<file path="src/rtl/calc_alu_seq.sv">
// calc_alu_seq: digit-serial signed BCD floating add/subtract sequencer.
// Operands are aligned, ordered by magnitude and summed one BCD digit per
// cycle through a single shared digit adder, then normalized.

package calc_pkg;
  localparam int NumDigits = 8;
  localparam int ExpW      = 4;

  typedef logic [NumDigits-1:0][3:0] sig_t;

  typedef struct packed {
    logic            sign;
    sig_t            sig;
    logic [ExpW-1:0] exp;
    logic            error;
  } num_t;
endpackage

module calc_alu_seq
  import calc_pkg::*;
#(
  parameter int MaxExp = 7
) (
  input  logic clk_i,
  input  logic rst_i,
  input  logic in_valid_i,
  output logic in_ready_o,
  input  logic op_i,
  input  num_t left_i,
  input  num_t right_i,
  output logic out_valid_o,
  input  logic out_ready_i,
  output num_t result_o,
  output logic busy_o
);

  localparam int N = NumDigits;
  localparam logic [ExpW-1:0] MAX_EXP_C = ExpW'(MaxExp);
  localparam logic [ExpW-1:0] N_C       = ExpW'(N);
  localparam logic [ExpW-1:0] LAST_C    = ExpW'(N - 1);

  typedef enum logic [2:0] {
    S_IDLE   = 3'd0,
    S_ALIGN  = 3'd1,
    S_ORDER  = 3'd2,
    S_ADD    = 3'd3,
    S_NORM   = 3'd4,
    S_NORM_L = 3'd5,
    S_DONE   = 3'd6
  } state_t;

  // One BCD digit add: returns {carry_out, digit}.
  function automatic logic [4:0] bcd_add_digit(input logic [3:0] a, input logic [3:0] b,
                                               input logic cin);
    logic [4:0] s;
    s = {1'b0, a} + {1'b0, b} + {4'd0, cin};
    if (s > 5'd9) begin
      bcd_add_digit = {1'b1, s[3:0] + 4'd6};
    end else begin
      bcd_add_digit = {1'b0, s[3:0]};
    end
  endfunction

  // One BCD digit subtract a-b-bin: returns {borrow_out, digit}.
  function automatic logic [4:0] bcd_sub_digit(input logic [3:0] a, input logic [3:0] b,
                                               input logic bin);
    logic [4:0] s;
    s = {1'b0, a} - {1'b0, b} - {4'd0, bin};
    if (s[4]) begin
      bcd_sub_digit = {1'b1, s[3:0] + 4'd10};
    end else begin
      bcd_sub_digit = {1'b0, s[3:0]};
    end
  endfunction

  // Final result packing: a zero magnitude without error is always positive.
  function automatic num_t pack_result(input logic sign, input sig_t sig,
                                       input logic [ExpW-1:0] exp, input logic err);
    num_t r;
    r.sign  = ((sig == '0) && !err) ? 1'b0 : sign;
    r.sig   = sig;
    r.exp   = exp;
    r.error = err;
    return r;
  endfunction

  state_t          state_r;
  logic            ready_r;
  sig_t            a_sig_r;
  sig_t            b_sig_r;
  logic            a_sign_r;
  logic            b_sign_r;
  logic [ExpW-1:0] exp_r;
  logic            shift_a_r;
  logic [ExpW-1:0] cnt_r;
  logic            sub_r;
  logic            carry_r;
  logic            ovf_r;
  logic            in_err_r;
  sig_t            res_sig_r;
  logic            res_sign_r;
  logic [ExpW-1:0] res_exp_r;
  logic            res_err_r;

  logic            shift_a_s;
  logic [ExpW-1:0] diff_s;
  logic [ExpW-1:0] d_s;
  logic [ExpW-1:0] max_exp_s;
  logic            swap_s;
  logic [4:0]      dig_s;
  sig_t            norm_sig_s;
  logic [ExpW-1:0] norm_exp_s;
  logic            norm_err_s;
  logic            norm_l_go_s;

  assign in_ready_o = ready_r & ~rst_i;

  // Alignment distance and common exponent of the incoming operands.
  always_comb begin
    shift_a_s = 1'b0;
    diff_s    = '0;
    max_exp_s = '0;
    d_s       = '0;
    if (left_i.exp < right_i.exp) begin
      shift_a_s = 1'b1;
      diff_s    = right_i.exp - left_i.exp;
      max_exp_s = right_i.exp;
    end else begin
      shift_a_s = 1'b0;
      diff_s    = left_i.exp - right_i.exp;
      max_exp_s = left_i.exp;
    end
    if (diff_s > N_C) begin
      d_s = N_C;
    end else begin
      d_s = diff_s;
    end
  end

  // Magnitude order and the shared serial digit adder/subtractor.
  always_comb begin
    swap_s = (b_sig_r > a_sig_r);
    if (sub_r) begin
      dig_s = bcd_sub_digit(a_sig_r[0], b_sig_r[0], carry_r);
    end else begin
      dig_s = bcd_add_digit(a_sig_r[0], b_sig_r[0], carry_r);
    end
  end

  // Overflow-digit normalization and error/exponent resolution.
  always_comb begin
    norm_sig_s = res_sig_r;
    norm_exp_s = exp_r;
    norm_err_s = in_err_r;
    if (ovf_r) begin
      norm_sig_s = sig_t'({4'd1, res_sig_r[N-1:1]});
      if (exp_r == MAX_EXP_C) begin
        norm_err_s = 1'b1;
      end else begin
        norm_exp_s = exp_r + {{(ExpW-1){1'b0}}, 1'b1};
      end
    end else begin
      norm_sig_s = res_sig_r;
    end
    if (norm_err_s) begin
      norm_exp_s = '0;
    end else begin
      norm_exp_s = norm_exp_s;
    end
  end

  // Left normalization continues while there is exponent to spend and a leading zero.
  always_comb begin
    if (!res_err_r && (res_exp_r != '0) && (res_sig_r[N-1] == 4'd0)) begin
      norm_l_go_s = 1'b1;
    end else begin
      norm_l_go_s = 1'b0;
    end
  end

  // Sequencer FSM with all datapath registers and registered outputs.
  always_ff @(posedge clk_i or posedge rst_i) begin
    if (rst_i) begin
      state_r     <= S_IDLE;
      ready_r     <= 1'b1;
      out_valid_o <= 1'b0;
      busy_o      <= 1'b0;
      result_o    <= '0;
      a_sig_r     <= '0;
      b_sig_r     <= '0;
      a_sign_r    <= 1'b0;
      b_sign_r    <= 1'b0;
      exp_r       <= '0;
      shift_a_r   <= 1'b0;
      cnt_r       <= '0;
      sub_r       <= 1'b0;
      carry_r     <= 1'b0;
      ovf_r       <= 1'b0;
      in_err_r    <= 1'b0;
      res_sig_r   <= '0;
      res_sign_r  <= 1'b0;
      res_exp_r   <= '0;
      res_err_r   <= 1'b0;
    end else begin
      case (state_r)
        S_IDLE: begin
          if (in_valid_i && ready_r) begin
            a_sig_r   <= left_i.sig;
            b_sig_r   <= right_i.sig;
            a_sign_r  <= left_i.sign;
            b_sign_r  <= right_i.sign ^ op_i;
            exp_r     <= max_exp_s;
            shift_a_r <= shift_a_s;
            cnt_r     <= d_s;
            in_err_r  <= left_i.error | right_i.error;
            ready_r   <= 1'b0;
            busy_o    <= 1'b1;
            state_r   <= (d_s != '0) ? S_ALIGN : S_ORDER;
          end
        end
        S_ALIGN: begin
          // Truncating right shift of the smaller-exponent operand.
          if (shift_a_r) begin
            a_sig_r <= sig_t'({4'd0, a_sig_r[N-1:1]});
          end else begin
            b_sig_r <= sig_t'({4'd0, b_sig_r[N-1:1]});
          end
          cnt_r <= cnt_r - {{(ExpW-1){1'b0}}, 1'b1};
          if (cnt_r == {{(ExpW-1){1'b0}}, 1'b1}) begin
            state_r <= S_ORDER;
          end
        end
        S_ORDER: begin
          if (swap_s) begin
            a_sig_r    <= b_sig_r;
            b_sig_r    <= a_sig_r;
            res_sign_r <= b_sign_r;
          end else begin
            res_sign_r <= a_sign_r;
          end
          sub_r   <= a_sign_r ^ b_sign_r;
          carry_r <= 1'b0;
          cnt_r   <= '0;
          state_r <= S_ADD;
        end
        S_ADD: begin
          res_sig_r <= sig_t'({dig_s[3:0], res_sig_r[N-1:1]});
          a_sig_r   <= sig_t'({4'd0, a_sig_r[N-1:1]});
          b_sig_r   <= sig_t'({4'd0, b_sig_r[N-1:1]});
          carry_r   <= dig_s[4];
          cnt_r     <= cnt_r + {{(ExpW-1){1'b0}}, 1'b1};
          if (cnt_r == LAST_C) begin
            ovf_r   <= ~sub_r & dig_s[4];
            state_r <= S_NORM;
          end
        end
        S_NORM: begin
          res_sig_r <= norm_sig_s;
          res_exp_r <= norm_exp_s;
          res_err_r <= norm_err_s;
          state_r   <= S_NORM_L;
        end
        S_NORM_L: begin
          if (norm_l_go_s) begin
            res_sig_r <= sig_t'({res_sig_r[N-2:0], 4'd0});
            res_exp_r <= res_exp_r - {{(ExpW-1){1'b0}}, 1'b1};
          end else begin
            result_o    <= pack_result(res_sign_r, res_sig_r, res_exp_r, res_err_r);
            out_valid_o <= 1'b1;
            state_r     <= S_DONE;
          end
        end
        S_DONE: begin
          if (out_ready_i) begin
            out_valid_o <= 1'b0;
            busy_o      <= 1'b0;
            ready_r     <= 1'b1;
            state_r     <= S_IDLE;
          end
        end
        default: begin
          out_valid_o <= 1'b0;
          busy_o      <= 1'b0;
          ready_r     <= 1'b1;
          state_r     <= S_IDLE;
        end
      endcase
    end
  end

endmodule
</file>
<file path="config.mk">
export PLATFORM = ihp-sg13g2
export DESIGN_NAME = calc_alu_seq
export DESIGN_NICKNAME = d
export VERILOG_FILES = /design/src/rtl/calc_alu_seq.sv
export SDC_FILE = /design/constraint.sdc
export NUM_CORES = 1
export LEC_CHECK = 0
export ABC_AREA = 1
export BUFFER_PORTS_ARGS = -buffer_cell sg13g2_buf_4
export CAP_MARGIN = 15
export CELL_PAD_IN_SITES_DETAIL_PLACEMENT = 0
export CELL_PAD_IN_SITES_GLOBAL_PLACEMENT = 2
export CORE_UTILIZATION = 40
export DETAILED_ROUTE_END_ITERATION = 16
export PLACE_DENSITY_LB_ADDON = 0.05
export REMOVE_ABC_BUFFERS = 1
export SLEW_MARGIN = 20
export SYNTH_ARGS = -nofsm -noshare
export SYNTH_HDL_FRONTEND = slang
export SYNTH_SLANG_ARGS = --single-unit
</file>
<file path="constraint.sdc">
create_clock -name clk_i -period 9.9 [get_ports clk_i]
set_input_delay 1.98 -clock clk_i [delete_from_list [all_inputs] [get_ports clk_i]]
set_output_delay 1.98 -clock clk_i [all_outputs]
set_load 0.05 [all_outputs]
</file>
==> metrics.md, run 1 <==
| Metric | Value |
|---|---|
| CTS sink cnt | 161 |
| Area leader, netlist | dfrbpq_1 |
| Setup TNS | 0 ps |
| Post_cts resized | 0 |
| Post-CTS Hold Buffers | 0 |
| CTS tree | built |
| Critical path's slowest cell | buf_4 |
| Via/cell ratio | 5.85 |
| Crit path launch | rst_i |
| Share of layout cells above drive strength 1 | 19.6% |
| Worst hold path type | flip-flop to flip-flop |
| CP startpoint kind | input pin |
| Maxcap violations | 0 |
| Max Slew Vio Count | 0 |
| Max Fclk | 0.238 GHz |
| Commonest non-fill, non-tap cell in the layout | nand2_1 |
| Worst-path clk slew | 20 ps |
| Post-Layout Inst Area | 0.0216 sq mm |
| Worst slew pin tran | 364 ps |
| Final core occ | 47.5% |
| Reg2reg start | a_sig_r[14] |
| Post-route ant nets | 0 |
| Fin crit period | 4210 ps |
| Top post-synthesis cells by area | dfrbpq_1 43%, nand2_1 15%, nand2_2 7.4%, o21ai_1 6.9%, nand4_1 4.1% |
| NumNets Final | 1,659 |
| GRT Resource Usage Total | 8.51% |
| Die area | 0.0625 sq mm |
| Yosys top cell area share | 42.6% |
| YS warnings | 1 |
| Post-synthesis sequential area ratio | 42.6% |
| Multi-input gate area | 0.00879 sq mm |
| Clock Latency Late Sink | 370 ps |
| Crit end category | output pin |
| Sequence of cells on the critical path | buf_4, nor2_1, buf_4 |
| Ant diodes | 0 |
| Setup slack at placement | 5690 ps |
| Tcrit/Tclk final | 42.5% |
| Hpwl dp | 31,300 um |
| Syn avg cell area | 13.5 sq um |
| Drt drc | 0 |
| CTS root buffer | buf_8 |
| Pwr/cell area | 166 mW/mm^2 |
| # Taps | 0 |
| CP max FO | 2 |
| Core Area | 0.0454 sq mm |
| Clock Skews | 8.95 ps |
| Starting DRT DRC Count | 366 |
| Drt pass-1 iters | 4 |
| WL/cell | 25.1 um |
| Final hold violations | 0 |
| Rows | 56 |
| CP required | 7920 ps |
| Most frequent cells in the layout | 370 x nand2_1, 161 x dfrbpq_1, 140 x o21ai_1 |
| Final setup fails | 0 |
| Outcome | finished with violations |
| Grt total ovfl | 0 |
| Crit-path max cell delay | 130 ps |
| Max-fanout violation count | 1 |
| WP data arrival | 2230 ps |
| Vias in the first global route | 9,760 |
| Hold Slack | 288 ps |
| Slew HR | 85.5% |
| Area growth, synth to finish | 16.7% |
| Critical path class | input pin to output pin |
| Synth Register Bits | 161 |
| First-pass GRT wire length | 63,000 um |
| Power Total | 3.59 mW |
| Reg2Reg Depth | 18 |
| Cell variety after synth | 31 |
| Placed insts | 1,527 |
| Maximum vdd ir drop | 3.13 mV |
| Post-route setup slack | 5690 ps |
| Worst hold start | result_o[8] |
| Layout Cells excl Fill | 1,577 |
| FF/Latch Area | 0.00789 sq mm |
| Initial antenna violation count | 0 |
| Static Leak | 1590 nW |
| Post-Syn Area | 0.0185 sq mm |
| Die height | 250 um |
| Routability congestion estimate | 0.489 |
| Worst hold path depth | 2 |
| Post-Route WL | 39,500 um |
| IO Pins | 122 |
| DIE WIDTH | 250 um |
| Starting Density | 40.7% |
| Vias | 9,220 |
| Post-CTS setup buffer count | 0 |
| Clock Tree Buf Depth | 3 |
| H-tree depth | 5 |
| Dpl cell area | 0.0201 sq mm |
| Crit path top cell by count | buf_4 |
| Failing checks | max-fanout violations |
| Pin count of the biggest net entering global routing | 17 |
| Num CTS Buffers | 49 |
| RSZ-0062 raised after global routing | no |
| Cells after Synth | 1,367 |
| # port buffers | 121 |
| # fillers | 2,844 |
-- path summary, 6_finish.rpt --
kind,slack [ps],end
min in group asynchronous,2040,result_o[21]
max in group asynchronous,6820,b_sig_r[2]
min,290,result_o[8]
min reg2reg,290,result_o[8]
max reg2reg,7050,a_sig_r[2]
max,5690,in_ready_o
-- critical path, delay by kind of cell --
kind	cells	cell delay, ps
buffers and inverters	2	190
AND/OR/NAND/NOR	1	60
-- cells in the mapped netlist, drive strengths merged --
cell type	number
dfrbpq	161
nand2	495
inv	133
buf	86
a22oi	15
o21ai	140
xor2	8
nor2	60
nand3	82
a221oi	2
nand2b	19
a21o	1
and2	3
nor2b	14
mux2	6
xnor2	11
nor3	15
a21oi	35
nand4	69
nor4	11
nand3b	1
-- sequential cells by signal, indices dropped and copies added, names as in the netlist --
signal       count
a_sig_r         32
a_sign_r         1
b_sig_r         32
b_sign_r         1
busy_o           1
carry_r          1
cnt_r            4
exp_r            4
in_err_r         1
out_valid_o      1
ovf_r            1
ready_r          1
res_err_r        1
res_exp_r        4
res_sig_r       32
res_sign_r       1
result_o        38
shift_a_r        1
state_r          3
sub_r            1
-- area by class of cell --
cell class	count	area share, %
Clock inverter	1	0.0252
Multi-Input combinational cell	987	40.7
Inverter	133	3.41
Timing Repair Buffer	246	12.3
Sequential cell	161	36.5
Clock buffer	49	6.97
-- routing by layer --
layer | up-vias | share of wire [%] | track usage [%] | routed length [um]
Metal1 | 4983 | - | - | -
Metal2 | 4149 | 54 | 20.5 | 21200
Metal3 | 86 | 45 | 14.1 | 17800
Metal4 | 2 | 1.3 | 0 | 522
Metal5 | - | 0.084 | 0 | 33
-- power by group --
group	switching, mW	internal, mW
clock	0.222	0.479
combinational	0.882	0.532
sequential	0.192	1.28
-- logic make-up after synthesis --
family	Yosys count	synth area share, %
AO/OA/AOI/OAI	193	9.69
buffers and inverters	219	9.89
AND/OR/NAND/NOR	769	35.7
XOR/XNOR	19	1.49
multiplexers	6	0.588
flip-flops	161	42.6
Power figures use the tool's default switching activity.
==> run 2: changes to the inputs <==
--- a/config.mk
+++ b/config.mk
@@ -10,7 +10,7 @@
 export CAP_MARGIN = 15
 export CELL_PAD_IN_SITES_DETAIL_PLACEMENT = 0
 export CELL_PAD_IN_SITES_GLOBAL_PLACEMENT = 2
-export CORE_UTILIZATION = 40
+export CORE_UTILIZATION = 34
 export DETAILED_ROUTE_END_ITERATION = 16
 export PLACE_DENSITY_LB_ADDON = 0.05
 export REMOVE_ABC_BUFFERS = 1
==> constraint.sdc (replaced) <==
create_clock -name clk_i -period 3.5 [get_ports clk_i]
set_input_delay 0.7 -clock clk_i [delete_from_list [all_inputs] [get_ports clk_i]]
set_output_delay 0.7 -clock clk_i [all_outputs]
set_load 0.05 [all_outputs]
==> metrics.md, run 2 (synthesis gave the netlist of run 1 again) <==
| Metric | Value |
|---|---|
| Comb power frac | 39.6% (+0.2 points) |
| Delay-heaviest family, CP | simple AND/OR/NAND/NOR gates |
| CTS sink cnt | 161 (unchanged) |
| Drt pass-1 iters | 4 (unchanged) |
| Die area | 0.0720 sq mm (+15%) |
| Failing checks | max-fanout violations |
| Routability congestion estimate | 0.490 (+0.10%) |
| CP max FO | 8 (+6) |
| Clock Power Share | 19.8% (+0.2 points) |
| Clock Skews | 12.1 ps (+3.13 ps) |
| P_sw | 3.76 mW (+190%) |
| Drt drc | 0 (unchanged) |
| Fin crit period | 2470 ps |
| Core Area | 0.0537 sq mm (+18%) |
| CP startpoint kind | flip-flop |
| Clock Latency Late Sink | 380 ps (about the same) |
| Maxcap violations | 0 (unchanged) |
| Static Leak | 2100 nW (+32%) |
| Crit end category | flip-flop |
| Area growth, synth to finish | 16.5% |
| Max Fclk | 0.405 GHz |
| Biggest register | result_o |
| Outcome | finished with violations |
| Critical path's slowest cell | nand3_1 |
| CTS tree | built |
| Hpwl dp | 33,300 um (+6.2%) |
| Commonest non-fill, non-tap cell in the layout | nand2_1 |
| CTS root buffer | buf_8 |
| WP data arrival | 2720 ps (+490 ps) |
| Post-CTS setup buffer count | 0 (unchanged) |
| # port buffers | 121 (unchanged) |
| Worst path buffer plus inverter count | 5 (+3) |
| Pwr/cell area | 475 mW/mm^2 (+190%) |
| Num CTS Buffers | 49 (unchanged) |
| # fillers | 3,526 (+24%) |
| Max-fanout violation count | 1 (unchanged) |
| NumNets Final | 1,654 (-0.30%) |
| Final setup fails | 0 (unchanged) |
| Crit-path max cell delay | 420 ps (+290 ps) |
| Final core occ | 40.2% (-7.4 points) |
| Ant diodes | 0 (unchanged) |
| Sequence of cells on the critical path | inv_1, nand2_1, nand2_1, nor2_1, inv_1, nor3_1, nand2_1, nand3_1, nand2_1, nand2_2, nand2_2, nand2_2, buf_1, nand3_1, buf_2, buf_2, nand2_2, nand2_2 |
| RSZ-0062 raised after global routing | no |
| Post_cts resized | 0 (unchanged) |
| Vias in the first global route | 9,922 (+1.7%) |
| Pin count of the biggest net entering global routing | 17 (unchanged) |
| Post-CTS Hold Buffers | 0 (unchanged) |
| Post-Layout Inst Area | 0.0216 sq mm (-0.13%) |
| Post-route ant nets | 0 (unchanged) |
| First-pass GRT wire length | 66,200 um (+5.0%) |
| Post-Route WL | 42,400 um (+7.4%) |
| Starting Density | 34.5% (-6.3 points) |
| CP required | 3750 ps (-4170 ps) |
| Clock Tree Buf Depth | 3 (unchanged) |
| Most frequent cells in the layout | 370 x nand2_1, 161 x dfrbpq_1, 140 x o21ai_1 |
| Setup TNS | 0 ps (unchanged) |
| Worst slew pin tran | 461 ps (+96.8 ps) |
| Rows | 61 (+8.9%) |
| Max reg flops | 38 (unchanged) |
| Dpl cell area | 0.0200 sq mm (-0.14%) |
| Power Total | 10.2 mW (+190%) |
| Final hold violations | 0 (unchanged) |
| WL/cell | 27.0 um (+7.8%) |
| Die height | 268 um (+7.3%) |
| Reg power frac | 40.5% (-0.6 points) |
| Via/cell ratio | 5.93 (+1.4%) |
| Placed insts | 1,522 (-0.33%) |
| # Taps | 0 (unchanged) |
| Worst-path clk slew | 30 ps (about the same) |
| Worst hold path type | flip-flop to flip-flop |
| GRT Resource Usage Total | 7.80% (-0.72 points) |
| H-tree depth | 5 (unchanged) |
| Maximum vdd ir drop | 9.04 mV (+190%) |
| Tcrit/Tclk final | 70.5% |
| Max Slew Vio Count | 0 (unchanged) |
| DIE WIDTH | 268 um (+7.3%) |
| Grt total ovfl | 0 (unchanged) |
| Starting DRT DRC Count | 414 (+13%) |
| Layout Cells excl Fill | 1,572 (-0.32%) |
| IO Pins | 122 (unchanged) |
| Switching part of the total power | 36.7% (+0.61 points) |
| Crit path top cell by count | nand2_2 |
| P_int | 6.49 mW (+180%) |
| Slew HR | 81.6% (-3.9 points) |
| Critical path class | flip-flop to flip-flop |
| Vias | 9,321 (+1.1%) |
| Share of layout cells above drive strength 1 | 19.9% (+0.32 points) |
| Initial antenna violation count | 0 (unchanged) |
-- run 2: final timing paths --
path                              start            to  slack, ps  cells past startpoint
max                         a_sig_r[10]    a_sig_r[1]       1030                     18
min                        result_o[23]  result_o[23]        290                      2
max reg2reg                 a_sig_r[10]    a_sig_r[1]       1030                     18
min reg2reg                result_o[23]  result_o[23]        290                      2
max in group asynchronous         rst_i  result_o[21]       2040                      5
min in group asynchronous         rst_i        busy_o        720                      2
-- run 2: stage by stage --
| step | setup slack [ps] | hold WS, ps |
|---|---|---|
| after CTS | 968 | 292 |
| after global routing | 724 | 302 |
| final | 1030 | 288 |
| after detailed placement | 993 | 284 |
| after floorplan | -1300 | 271 |
| after global placement | 1030 | 281 |
-- run 2: area by class of cell --
cell class | count | area (sq um) | area share [%]
Clock buffer | 49 | 1500 | 6.98
Clock inverter | 1 | 5.44 | 0.0253
Inverter | 133 | 737 | 3.42
Multi-Input combinational cell | 987 | 8790 | 40.8
Sequential cell | 161 | 7890 | 36.6
Timing Repair Buffer | 241 | 2630 | 12.2
-- run 2: worst reg2reg max path, stage by stage, from the launching register on --
cell,delay (ps)
dfrbpq_1,230
inv_1,50
nand2_1,30
nand2_1,70
nor2_1,120
inv_1,60
nor3_1,200
nand2_1,100
nand3_1,70
nand2_1,80
nand2_2,50
nand2_2,60
nand2_2,90
buf_1,200
nand3_1,420
buf_2,250
buf_2,170
nand2_2,50
nand2_2,40
-- run 2: per-layer routing --
metal / track usage (%) / wire [um] / part of all wire [%] / vias to the layer above
Metal1: - / - / - / 4979
Metal4: 0.119 / 726 / 1.7 / 0
Metal5: 0 / 0 / 0 / -
Metal2: 19.2 / 23000 / 54 / 4232
Metal3: 12.6 / 18700 / 44 / 110
-- run 2: power groups by stage --
stage	Clock, mW	Sequential, mW	Combinational (mW)
3_3_place_gp	0	4.19	4.12
6_report	2.03	4.15	4.06
5_1_grt	2.15	4.26	4.57
3_5_place_dp	0	4.19	4.10
2_1_floorplan	0	4.30	2.66
4_1_cts	2.06	4.18	4.11
==> run 3: changes to the inputs <==
--- a/config.mk
+++ b/config.mk
@@ -10,7 +10,7 @@
 export CAP_MARGIN = 15
 export CELL_PAD_IN_SITES_DETAIL_PLACEMENT = 0
 export CELL_PAD_IN_SITES_GLOBAL_PLACEMENT = 2
-export CORE_UTILIZATION = 34
+export CORE_UTILIZATION = 38
 export DETAILED_ROUTE_END_ITERATION = 16
 export PLACE_DENSITY_LB_ADDON = 0.05
 export REMOVE_ABC_BUFFERS = 1
==> constraint.sdc (replaced) <==
create_clock -name clk_i -period 2.4 [get_ports clk_i]
set_input_delay 0.48 -clock clk_i [delete_from_list [all_inputs] [get_ports clk_i]]
set_output_delay 0.48 -clock clk_i [all_outputs]
set_load 0.05 [all_outputs]
==> metrics.md, run 3 (synthesis gave the netlist of run 1 again) <==
| Metric | Value |
|---|---|
| First-pass GRT wire length | 64,600 um (-2.3%) |
| Post-Route WL | 41,200 um (-2.9%) |
| Worst-path clk slew | 30 ps (about the same) |
| Starting DRT DRC Count | 483 (+17%) |
| Post-CTS Hold Buffers | 0 (unchanged) |
| Vias | 9,247 (-0.79%) |
| Biggest register | result_o |
| Vias in the first global route | 9,766 (-1.6%) |
| Post_cts resized | 0 (unchanged) |
| Power Total | 15.0 mW (+46%) |
| Post-route ant nets | 0 (unchanged) |
| Sequence of cells on the critical path | inv_1, a22oi_1, nand3_1, nor3_2, nor2b_2, inv_2, nor2_2, nand2_1, nand2_2, nand2_2, nand2_2, buf_1, buf_1, buf_1, nand4_1, nand2_2 |
| Clock Latency Late Sink | 380 ps (about the same) |
| Core Area | 0.0483 sq mm (-10%) |
| Slew HR | 83.9% (+2.3 points) |
| CTS root buffer | buf_8 |
| Static Leak | 1770 nW (-16%) |
| Clock Skews | 19.7 ps (+7.63 ps) |
| Die area | 0.0654 sq mm (-9.2%) |
| Drt drc | 0 (unchanged) |
| Worst slew pin tran | 403 ps (-57.4 ps) |
| Starting Density | 38.3% (+3.8 points) |
| Pin count of the biggest net entering global routing | 17 (unchanged) |
| Rows | 58 (-4.9%) |
| WL/cell | 25.9 um (-4.2%) |
| Post-Layout Inst Area | 0.0217 sq mm (+0.90%) |
| # port buffers | 121 (unchanged) |
| Final core occ | 45.0% (+4.9 points) |
| Clock Tree Buf Depth | 3 (unchanged) |
| Die height | 256 um (-4.7%) |
| Hpwl dp | 32,700 um (-1.8%) |
| Metal2 wire length | 22,800 um (-0.74%) |
| Final hold violations | 0 (unchanged) |
| Share of layout cells above drive strength 1 | 20.2% (+0.30 points) |
| Crit end category | flip-flop |
| FF/Latch Area | 0.00789 sq mm (unchanged) |
| Maximum vdd ir drop | 15.9 mV (+75%) |
| Fin crit period | 2050 ps (-422 ps) |
| # fillers | 3,048 (-14%) |
| Metal4 routed WL | 359 um (-51%) |
| Layout Cells excl Fill | 1,593 (+1.3%) |
| Commonest non-fill, non-tap cell in the layout | nand2_1 |
| Final setup fails | 0 (unchanged) |
| Crit-path max cell delay | 230 ps (-190 ps) |
| RSZ-0062 raised after global routing | no |
| Most frequent cells in the layout | 370 x nand2_1, 161 x dfrbpq_1, 140 x o21ai_1 |
| Dpl cell area | 0.0202 sq mm (+0.97%) |
| Failing checks | max-fanout violations |
| Max reg flops | 38 (unchanged) |
| Critical path class | flip-flop to flip-flop |
| Max-fanout violation count | 1 (unchanged) |
| DR WL Metal3 | 18,000 um (-3.8%) |
| Tcrit/Tclk final | 85.3% (+15 points) |
| Routability congestion estimate | 0.497 (+1.4%) |
| Grt total ovfl | 0 (unchanged) |
| WP data arrival | 2300 ps (-420 ps) |
| DIE WIDTH | 256 um (-4.7%) |
| Critical path's slowest cell | dfrbpq_1 |
| Pwr/cell area | 688 mW/mm^2 (+45%) |
| Area growth, synth to finish | 17.5% |
| Num CTS Buffers | 49 (unchanged) |
| Via/cell ratio | 5.80 (-2.1%) |
| IO Pins | 122 (unchanged) |
| CP max FO | 8 (unchanged) |
| # Taps | 0 (unchanged) |
| Placed insts | 1,543 (+1.4%) |
| CP required | 2650 ps (-1100 ps) |
| Multi-input gate area | 0.00879 sq mm (unchanged) |
| Post-CTS setup buffer count | 0 (unchanged) |
| Max Slew Vio Count | 0 (unchanged) |
| Crit path top cell by count | nand2_2 |
| Maxcap violations | 0 (unchanged) |
| NumNets Final | 1,675 (+1.3%) |
| Max Fclk | 0.489 GHz (+21%) |
| Reg2Reg Setup Slack | 350 ps (-680 ps) |
| Drt pass-1 iters | 4 (unchanged) |
| GRT Resource Usage Total | 8.37% (+0.57 points) |
| CTS tree | built |
| Ant diodes | 0 (unchanged) |
| Worst hold path type | input pin to flip-flop |
| H-tree depth | 5 (unchanged) |
| Initial antenna violation count | 0 (unchanged) |
| Outcome | finished with violations |
| CP startpoint kind | flip-flop |
| CTS sink cnt | 161 (unchanged) |
## run 3: changes by cell type in the layout (fill, tap and decap cells not counted), sizes merged
cell / before / now
buf: 290 / 311
## run 3: report_power, final
group	internal, mW	total (mW)	switching, mW
logic	2.27	6.01	3.75
registers	5.29	6.05	0.758
clock network	1.98	2.90	0.922
total	9.53	15.0	5.43
## run 3: metal layers
| metal | vias to the layer above | GRT usage [%] | share of wire, % |
|---|---|---|---|
| Metal5 | - | 0 | 0 |
| Metal4 | 0 | 0 | 0.87 |
| Metal3 | 65 | 13.1 | 44 |
| Metal2 | 4173 | 21.2 | 55 |
| Metal1 | 5009 | - | - |
## run 3: layout make-up
class / count / area share [%]
multi-input cells: 987 / 40.4
flip-flops and latches: 161 / 36.3
repair buffers: 262 / 13.0
clock buffers: 49 / 6.92
inverters: 133 / 3.39
clock inverters: 1 / 0.0250
## run 3: path summary, 6_finish.rpt
check	startpoint	endpoint	cells after the start
worst max-delay path	a_sig_r[30]	a_sig_r[13]	16
worst min-delay path	right_i[3]	exp_r[2]	3
worst max register to register	a_sig_r[30]	a_sig_r[13]	16
worst min register to register	result_o[5]	result_o[5]	2
max in group asynchronous	rst_i	a_sig_r[4]	5
min in group asynchronous	rst_i	res_err_r	2
## run 3: stage by stage
| stage | setup slack (ps) | hold WS, ps | TNS (ps) |
|---|---|---|---|
| 2_1_floorplan | -2400 | 271 | -381960 |
| 3_3_place_gp | 396 | 280 | 0 |
| 3_5_place_dp | 392 | 284 | 0 |
| 4_1_cts | 363 | 257 | 0 |
| 5_1_grt | 150 | 227 | 0 |
| 6_report | 353 | 283 | 0 |
## run 3: worst max-delay path, delay by kind of cell (launching register included)
family	cells	cell delay [ps]
and+or+nand+nor	10	960
buffers and inverters	5	630
DFF	1	230
AOI/OAI and AO/OA	1	100
